$ cat src/rtl/adder_seq_param.sv
// Multi-cycle ripple adder/subtractor: DIGIT bits per clock over WIDTH/DIGIT cycles,
// carry registered between digits, start/done handshake, carry-out and signed overflow.
module adder_seq_param #(
  parameter int unsigned WIDTH = 32,
  parameter int unsigned DIGIT = 4
) (
  input  logic             clk,
  input  logic             rst_n,
  input  logic             start,
  input  logic [WIDTH-1:0] a,
  input  logic [WIDTH-1:0] b,
  input  logic             ci,
  input  logic             sub,
  output logic             busy,
  output logic             done,
  output logic [WIDTH-1:0] s,
  output logic             co,
  output logic             ovf
);

  localparam int unsigned NDIG = WIDTH / DIGIT;
  localparam int unsigned CW   = $clog2(NDIG) + 1;
  localparam int unsigned DW   = DIGIT + 1;

  typedef enum logic {IDLE, RUN} state_t;

  state_t           state_q, state_d;
  logic [WIDTH-1:0] a_q, b_q;
  logic             carry_q;
  logic [CW-1:0]    cnt_q;

  logic [DIGIT-1:0] a_dig, b_dig, sum;
  logic             c_next;
  logic             last;
  logic             dig_ovf;

  // Digit select as a constant-slice mux keyed on the counter.
  always_comb begin
    a_dig = '0;
    b_dig = '0;
    for (int unsigned k = 0; k < NDIG; k++) begin
      if (cnt_q == CW'(k)) begin
        a_dig = a_q[k*DIGIT +: DIGIT];
        b_dig = b_q[k*DIGIT +: DIGIT];
      end
    end
  end

  always_comb begin
    {c_next, sum} = {1'b0, a_dig} + {1'b0, b_dig} + DW'(carry_q);
    last          = (cnt_q == CW'(NDIG - 1));
    // Same-sign operands giving an opposite-sign sum; equals carry-in^carry-out of the MSB.
    dig_ovf       = (a_dig[DIGIT-1] == b_dig[DIGIT-1]) && (sum[DIGIT-1] != a_dig[DIGIT-1]);
  end

  always_comb begin
    state_d = state_q;
    unique case (state_q)
      IDLE:    if (start) state_d = RUN;
      RUN:     if (last)  state_d = IDLE;
      default: state_d = IDLE;
    endcase
  end

  assign busy = (state_q == RUN);

  always_ff @(posedge clk or negedge rst_n) begin
    if (!rst_n) begin
      state_q <= IDLE;
      a_q     <= '0;
      b_q     <= '0;
      carry_q <= 1'b0;
      cnt_q   <= '0;
      s       <= '0;
      co      <= 1'b0;
      ovf     <= 1'b0;
      done    <= 1'b0;
    end else begin
      state_q <= state_d;
      done    <= 1'b0;
      unique case (state_q)
        IDLE: begin
          if (start) begin
            a_q     <= a;
            b_q     <= sub ? ~b : b;
            carry_q <= sub | ci;
            cnt_q   <= '0;
            s       <= '0;
            co      <= 1'b0;
            ovf     <= 1'b0;
          end
        end
        RUN: begin
          for (int unsigned k = 0; k < NDIG; k++) begin
            if (cnt_q == CW'(k)) s[k*DIGIT +: DIGIT] <= sum;
          end
          carry_q <= c_next;
          cnt_q   <= cnt_q + CW'(1);
          if (last) begin
            co   <= c_next;
            ovf  <= dig_ovf;
            done <= 1'b1;
          end
        end
        default: ;
      endcase
    end
  end

endmodule
$ cat config.mk
export PLATFORM = ihp-sg13g2
export DESIGN_NAME = adder_seq_param
export DESIGN_NICKNAME = d
export VERILOG_FILES = /design/src/rtl/adder_seq_param.sv
export SDC_FILE = /design/constraint.sdc
export NUM_CORES = 1
export LEC_CHECK = 0
export BUFFER_PORTS_ARGS = -buffer_cell sg13g2_buf_2
export CAP_MARGIN = 15
export CORE_ASPECT_RATIO = 0.5
export CORE_UTILIZATION = 50
export CTS_BUF_LIST = sg13g2_buf_8 sg13g2_buf_16
export CTS_CLUSTER_DIAMETER = 120
export DETAILED_ROUTE_END_ITERATION = 10
export PLACE_DENSITY_LB_ADDON = 0.25
export SYNTH_ARGS = -nofsm -noshare
export SYNTH_HDL_FRONTEND = slang
export SYNTH_SLANG_ARGS = --single-unit
$ cat constraint.sdc
create_clock -name clk -period 1.73 [get_ports clk]
set_input_delay 0.173 -clock clk [delete_from_list [all_inputs] [get_ports clk]]
set_output_delay 0.173 -clock clk [all_outputs]
set_load 0.05 [all_outputs]
# Yosys cells after proc, flatten, opt, wreduce, memory -nomap -nowiden

Index checks and enable logic that the tools add are counted.

Bitwise operators: 3
Eq/ne operators: 18
Multiplexer cells: 41
$add $sub $neg: 3
Reductions and logical operators: 11

Operators by type and width:

| kind                | count |
|---|---|
| $mux 4              | 25 |
| $mux 32             | 2 |
| $pmux 32 s2         | 1 |
| $not 32->32         | 1 |
| $reduce_and 2->1    | 9 |
| $eq 4x3->1 const B  | 4 |
| $ne 2x1->1 const B  | 8 |
| $eq 4x2->1 const B  | 2 |
| $mux 1              | 8 |
| $pmux 1 s2          | 4 |
| $pmux 4 s2          | 1 |
| $add 4x4->5         | 1 |
| $add 5x1->5         | 1 |
| $add 4x1->4 const B | 1 |
| $eq 4x1->1 const B  | 1 |
| $logic_not 4->1     | 1 |
| $ne 2x2->1 const B  | 1 |
| $eq 1x1->1          | 1 |
| $logic_and 1x1->1   | 1 |
| $ne 1x1->1          | 1 |
| $not 1->1           | 1 |
| $or 1x1->1          | 1 |

Logic and storage cells: 92
Flip-flop bits (word level): 105
Output and inout bits: 36
Input bits: 69

# Depth between registers and ports, before layout

Gate-level depths: netlist of the first run.

Depth after elaboration: 15
Mapped depth: 12
Depth with buffers taken out: 7

# Least setup slack after synthesis of the first run

OpenSTA, ideal clock, no wires.

Path kind: reg-to-reg
Start: reg cnt_q[2]
End: reg s[31]
Stages on the path, launching flop included: 11
Library setup time: 0.122 ns
Required time: 1.608 ns
Buffers on the path: 4
Setup slack: 0.228 ns
Arrival: 1.380 ns
Clock period less this slack: 1.502 ns
Cell sequence: dfrbpq_1 buf_16 buf_4 mux4_1 a221oi_1 xnor2_1 buf_4 or2_1 buf_8 nand4_1 nand4_1

Cells in the longest elaborated chain, start to end: 13
Elaborated cells between the ends (all ways): 30
Those cells by class: 2 x add/sub; 8 x eq/ne; 18 x mux; 2 x reduce/logical

Ends and longest elaborated chain:

| element                         | RTL line | text |
|---|---|---|
| from (decl)                     | 30       | `logic [CW-1:0] cnt_q;` |
| from (signal assigned)          | 98       | `cnt_q <= cnt_q + CW'(1);` |
| $logic_not 4->1                 | 42       | `if (cnt_q == CW'(k)) begin` |
| $mux 4 (8 in series)            | 42       |  |
| $add 4x4->5                     | 50       | `{c_next, sum} = {1'b0, a_dig} + {1'b0, b_dig} + DW'(carry_q);` |
| $add 5x1->5                     | 50       |  |
| $mux 4                          | 95       | `if (cnt_q == CW'(k)) s[k*DIGIT +: DIGIT] <= sum;` |
| $pmux 32 s2                     | 81       | `unique case (state_q)` |
| to (signal, indexed assignment) | 95       |  |
| to (decl)                       | 16       | `output logic [WIDTH-1:0] s,` |

Several ways; a longest one is shown, not always the timed one. The select of a mux whose other input is x is not followed.
A chain may end at the register's enable or synchronous reset.

# Final worst setup path of the first run

Start: reg cnt_q[0]
End: reg s[18]

Same word-level chain as after synthesis.

==> results of run 1 <==
==> stage by stage <==
stage	hold slack [ps]	cells
2_1_floorplan	260	566
3_3_place_gp	270	717
3_5_place_dp	276	717
4_1_cts	45.8	742
5_1_grt	13.0	746
6_report	57.0	746
==> routing by layer <==
layer / track usage / vias to the layer above / wire length [um]
Metal5: 0 / - / 5
Metal4: 0 / 2 / 623
Metal3: 0.142 / 85 / 9600
Metal2: 0.208 / 2177 / 11000
Metal1: - / 2445 / -
==> synthesized netlist by cell type, types with 12 or more instances <==
| library cell | count |
|---|---|
| sg13g2_a21oi_1 | 13 |
| sg13g2_a22oi_1 | 12 |
| sg13g2_and2_1 | 16 |
| sg13g2_buf_1 | 23 |
| sg13g2_dfrbpq_1 | 105 |
| sg13g2_mux2_1 | 44 |
| sg13g2_nand2_1 | 65 |
| sg13g2_nand3_1 | 35 |
| sg13g2_nor2_1 | 24 |
| sg13g2_o21ai_1 | 75 |
| sg13g2_or4_1 | 15 |
| sg13g2_xnor2_1 | 36 |
==> worst max-delay path by stage <==
| stage | end | startpoint | cells past startpoint |
|---|---|---|---|
| CTS | s[18] | cnt_q[0] | 10 |
| detailed placement | s[11] | cnt_q[0] | 9 |
| global route | s[7] | cnt_q[0] | 13 |
| finish | s[18] | cnt_q[0] | 10 |
| global placement | s[11] | cnt_q[0] | 9 |
| floorplan | s[31] | cnt_q[2] | 10 |
==> where the power goes <==
group / switching, mW / internal, mW / total, mW
sequential: 0.391 / 4.75 / 5.14
clock: 0.713 / 1.40 / 2.11
combinational: 3.16 / 2.28 / 5.44
total: 4.26 / 8.43 / 12.7
==> area by class of cell <==
cell class,count,share of cell area
Inverter,7,0.00349
Clock inverter,7,0.00305
Clock buffer,17,0.0601
Timing Repair Buffer,203,0.147
Multi-Input combinational cell,407,0.374
Sequential cell,105,0.413
==> state kept, by name, summed over array words and instances (netlist names) <==
register  count
a_q          32
b_q          32
s            32
cnt_q         4
busy          1
carry_q       1
co            1
done          1
ovf           1
==> what timing repair did <==
action                                  4_1_cts  5_1_grt
hold endpoints to repair                      0        0
setup buffers                                 1        4
endpoints found under the setup margin        8       34
gates cloned                                  0        0
pin swaps                                     1        6
resized for setup                             2       22
==> cells by family after synthesis <==
family                 Yosys count  share of synthesized area
XOR/XNOR                        37                     0.0511
AO/OA/AOI/OAI                  108                     0.0988
AND/OR/NAND/NOR                206                      0.180
flip-flops                     105                      0.490
buffers and inverters           54                     0.0698
multiplexers                    56                      0.111
==> results summary, run 1 <==
The flow ran to the end, but the final reports show violations. The final reports fail on max-fanout violations. The boundary pin count is 105.

The clock transition at the register clock pins on the worst setup and hold paths after CTS came out at 30 ps. The synthesized design spends more area on one cell type than any other, namely sg13g2_dfrbpq_1. The post-route fraction of the period consumed by the critical path is 0.951.

The post-synthesis instance area is 10,500 um^2. The number of H-tree branching levels is 4. The clock period minus final worst setup slack came out at 1650 ps. The maximum vdd ir drop is 12.3 mV. The die width came out at 240 um.

The clock latency reported for the late side of the worst-skew pair is 310 ps. The count of warnings emitted by yosys is 1. Setup violations remaining at the end of the flow were counted as 0. The die area came out at 33,000 um^2. The number of buffers created by CTS came out at 17. In this run, the number of DRC markers left after iteration 0 of detailed routing was 239. The kind of launch point of the worst setup path is a flop.

STA puts the critical path data arrival time at 1810 ps. The final count of hold timing violations came to 0. The count of antenna-violating nets left after detailed routing came out at 0. The area of the multi-input gates is 4660 um^2. The commonest non-fill, non-tap cell in the layout is sg13g2_buf_2. Measured in cells, the most critical reg-to-reg path has a length of 10. In the synthesized netlist, the number of instances is 566. The total routing resource utilization after global routing is 0.0859. Counting every net in the synthesized netlist gives 635. The longest individual stage delay on the worst path came out at 240 ps. The detailed placement HPWL is 16,800 um.

The number of sinks on the clock net is 105. The post-route standard cell area excluding fillers came out at 12,500 um^2. Among all stages on the critical path, the largest delay is contributed by sg13g2_mux4_1. Using the TritonRoute via totals, the vias-per-cell ratio works out to 6.31. The proportion of netlist area held by the largest area contributor is 0.490. Once layout is complete, the utilization of the core stands at 0.621. Setup slack closes at 84.6 ps. The endpoint identified for the worst register-to-register timing path is s[18].

The final number of max-transition violations came out at 0. The final weighted congestion of routability-driven global placement came out at 0.501. In the layout the commonest cells are sg13g2_buf_2 (122), sg13g2_dfrbpq_1 (104), sg13g2_o21ai_1 (75).

The filler cell count in the final layout came out at 1,033. In this run the register-to-register setup slack is 80 ps. For the final routed database, the setup TNS stands at 0 ps. The count of nets after finishing is 810. The flip-flop and latch count after synthesis is 105.

Counting along the longest clock path gives a buffer depth of 2. From bottom edge to top edge, the die measures 137 um. The average instance in the mapped netlist occupies 18.6 um^2. The count of inserted antenna diode cells came out at 0.

Grouping stages by cell kind, the critical path spends the most delay in simple AND/OR/NAND/NOR gates. After synthesis, the cell types taking the most area are sg13g2_dfrbpq_1 (49%), sg13g2_mux2_1 (7.6%), sg13g2_o21ai_1 (6.5%). The detail-routed net length per standard cell came out at 28.5 um. In this run the critical register-to-register path is launched from cnt_q[0]. The pin count of the biggest net entering global routing is 17.

The max-cap violation count came out at 0. The tightest min-delay check is of the input pin to flop type. After floorplanning, the core was sized to cover 20,100 um^2. Walking the worst path, the cells encountered are buf_8 -> buf_4 -> mux4_1 -> mux2_2 -> nand2_1 -> a21o_1 -> and3_2 -> buf_2 -> or4_1 -> nand3_1. The achievable clock frequency came out at 0.608 GHz. After floorplanning, the core was divided into 26 placement rows.

STA classifies the critical path endpoint as a flop. The leakage power came out at 563 nW. The via count of the first global-routing pass came to 4,991. Along the worst path, the maximum fanout reaches 8. The number of max-fanout violations in the final report came out at 1. Global routing finished with a remaining overflow of 0. The number of port buffers came out at 104. The share of synthesized area occupied by flip-flops and latches is 0.490. The areal power density over the cells came out at 1020 nW/um^2.

Prior to clock tree synthesis, the placed netlist has a worst setup slack of -39.7 ps. The critical path contains buffers and inverters numbering 3 combined. Setup repair after global routing could not meet its margin everywhere.

The worst hold path begins at a[9]. The count of different cell masters after synthesis came out at 37. The DRC violation count after routing came out at 0. For hold timing, the worst endpoint is a_q[9]. The placed instance area is 11,600 um^2. The initial antenna violation count came out at 0. The required time of the worst setup path came out at 1900 ps. The count of cells along the worst hold path is 2. For this run, the leading register cell type out of synthesis is sg13g2_dfrbpq_1. After clock tree synthesis, the flow added hold-fix buffers numbering 0.

The initial core utilization came out at 0.523. For this run, the detailed router's first-pass iteration total came to 4. Of the cells placed in the final design, the portion with a size suffix greater than 1 is 0.240. The slew at the pin with the worst max-slew slack is 315 ps.

Between clock sinks in the finished design, the worst skew comes to 20.0 ps. The register cell area after layout came out at 5150 um^2. The setup path with the least slack is of type flop to flop. From synthesis to final layout, the design area changed by 18.8%. The first global-routing pass estimated 33,100 um of wire. The vias after detailed routing came out at 4,709.

The flow inserted 0 tap cells. Headroom to the max-slew limit came out at 0.875. CTS placed an instance of sg13g2_buf_8 at the clock tree root. TritonCTS built the clock tree. The final total power came out at 12.7 mW. The final routed wirelength across all metal layers is 21,300 um.
Note: power is estimated with default switching activity, not from simulation.
==> run 2: changes to the inputs <==
- HOLD_SLACK_MARGIN: not set -> 0.1
==> run 2 against run 1 <==
- the run still ends with max-fanout violations unresolved
- critical path depth did not move
- highest routed layer unchanged
- final area rose by 8.3%
- global-route usage rose by 0.67 points
- die area did not move
- worst hold slack improved by 61 ps
- clock skew rose by 2.9 ps
- non-clock buffer count rose by 64
- largest power group unchanged
==> results summary, run 2 (synthesis results as in run 1) <==
The run finished, with violations left. The checks that failed: max-fanout violations. The clock passes through at most 2 buffers. The slack of the critical path came out at 85.0 ps.

The number of H-tree branching levels came out at 4. The maximum vdd ir drop is 12.2 mV. The worst-case clock skew is 22.9 ps. TritonCTS created 17 clock buffers. The Metal2 layer wirelength in the final routing is 12,300 um.

The detailed placement HPWL is 16,800 um. The leakage power came out at 527 nW. The count of antenna-violating nets left after detailed routing came out at 0. The initial core utilization is 0.523.

The clock latency reported for the late side of the worst-skew pair is 310 ps. The final total negative setup slack is 0 ps. Of the available clock period, the critical path in the final layout requires 0.951.

Leaving out fill and tap cells, the most frequent cell in the layout is sg13g2_buf_2. The die is 240 um wide. STA classifies the critical path startpoint as a flop.

The core outline area is 20,100 um^2. In the final design database the tool counted 874 nets. Using the TritonRoute via totals, the vias-per-cell ratio works out to 6.16. The die outline height is 137 um. Dividing the detail-routed wire length by the instance count gives 28.2 um. Across the run, the number of max-cap violations was 0. After detailed routing, the total wire length is 22,800 um. The pre-antenna-repair detailed-routing pass consisted of 4 iterations.

The net switching fraction of the power is 0.335. The finished layout holds 810 standard cells, fillers aside. The net load switching power came out at 4.29 mW.

The portion of total power attributed to the clock network is 0.166. The count of inserted antenna diode cells came out at 0. The largest registers in the layout are a_q (32), b_q (32), s (32). Setup repair after global routing could not meet its margin everywhere.

The number of max-fanout violations in the final report is 1. The via count of the first global-routing pass came out at 5,255. In this run the core area contains 26 standard-cell rows. The achievable clock frequency is 0.608 GHz. For the pin with the worst max-slew slack, the measured transition is 314 ps. The worst register-to-register path begins at cnt_q[0].

Once layout is complete, the utilization of the core stands at 0.672. The tree is rooted in a sg13g2_buf_8. Routability-driven placement finished with a final weighted congestion of 0.501. Power comes to 12.8 mW. The number of sinks on the clock net is 105.

The vias after detailed routing came out at 4,992. Across every metal layer, demand over resource in global routing totals 0.0926. Entering global routing, the biggest net connects 17 pins.

The tightest slew margin relative to the limit came out at 0.875. The clock period minus final worst setup slack is 1640 ps. The die area came out at 33,000 um^2. Detailed routing placed a total of 761 um of wire on Metal4. The total congestion overflow after global routing is 0. The count of endpoints failing setup in the final report came out at 0.

Of the total power, registers draw 0.402. The final count of hold timing violations is 0. The worst hold slack came out at 118 ps.

The worst setup path is captured at a flop. The setup check on the worst reg-to-reg path leaves a slack of 90 ps. The library cells used most frequently in the layout, excluding fill and tap cells, are sg13g2_buf_2 (122), sg13g2_dfrbpq_1 (104), sg13g2_o21ai_1 (75).

The signed area change from the synthesized netlist to the final layout is 28.6%. Data arrives at the worst endpoint at 1810 ps. The top fanout value on the critical path is 8.

TritonCTS built the clock tree. The number of port buffers is 104. The iteration-0 DRC count of the detailed router is 320. With fillers left out, the area of the finished cells amounts to 13,500 um^2. The share of total power in combinational logic came out at 0.432.

The startpoint identified for the worst hold timing path is b[1]. The required time of the worst setup path is 1900 ps. The internal power of the cells is 8.51 mW. The first-pass GRT wire length is 35,500 um. In the final layout, the share of cells above drive strength 1 is 0.220. The boundary pin count is 105. The final number of max-transition violations came to 0. The post-placement cell count came out at 717. The placed instance area came out at 11,600 um^2. The initial antenna violation count is 0.

At the placement stage, the worst setup path has a slack of -39.7 ps. The clock transition at the register clock pins on the worst setup and hold paths after CTS came out at 30 ps. By startpoint and endpoint, the worst setup path is classified as flop to flop. The flow inserted 0 tap cells.

The amount of wire on Metal3 after detailed routing is 9780 um. The areal power density over the cells is 948 nW/um^2. The launching instance or port of the critical path is cnt_q[0]. For this run, design rule violations remaining after detail routing come to 0.

The kind of path behind the tightest hold check is input pin to flop.
## run 2: cell type report
class,count,area (um^2)
multi-input cells,407,4650
clock inverters,7,38.1
fillers,936,6590
flip-flops and latches,105,5150
inverters,7,43.5
clock buffers,17,749
repair buffers,267,2880
## run 2: metal layers
metal	share of wire	global-route usage
Metal5	0.00048	0
Metal4	0.033	0
Metal3	0.43	0.146
Metal2	0.54	0.235
## run 2: final timing paths
check	to	cells after the start
worst max-delay path	s[18]	10
worst min-delay path	b_q[1]	3
worst max register to register	s[18]	10
worst min register to register	s[16]	2
max in group asynchronous	b_q[19]	4
min in group asynchronous	a_q[22]	2
## run 2: what timing repair did
action,in CTS,in global routing
hold buffers,59,5
pin swaps,1,6
setup buffers,1,4
gates resized for setup,2,21
endpoints found under the hold margin,59,6
setup endpoints to repair,8,34
## run 2: power groups by stage
stage	sequential [mW]	combinational [mW]	clock (mW)
finish	5.15	5.53	2.12
global route	5.24	5.99	2.24
CTS	5.15	5.28	2.13
detailed placement	5.18	5.13	0
global placement	5.17	5.01	0
floorplan	5.46	3.60	0
## run 2: worst max-delay path, stage by stage (launching register included)
cell and delay [ps]:
sg13g2_dfrbpq_1 200, sg13g2_buf_8 100, sg13g2_buf_4 120, sg13g2_mux4_1 240, sg13g2_mux2_2 150, sg13g2_nand2_1 60, sg13g2_a21o_1 140, sg13g2_and3_2 180
sg13g2_buf_2 130, sg13g2_or4_1 100, sg13g2_nand3_1 90
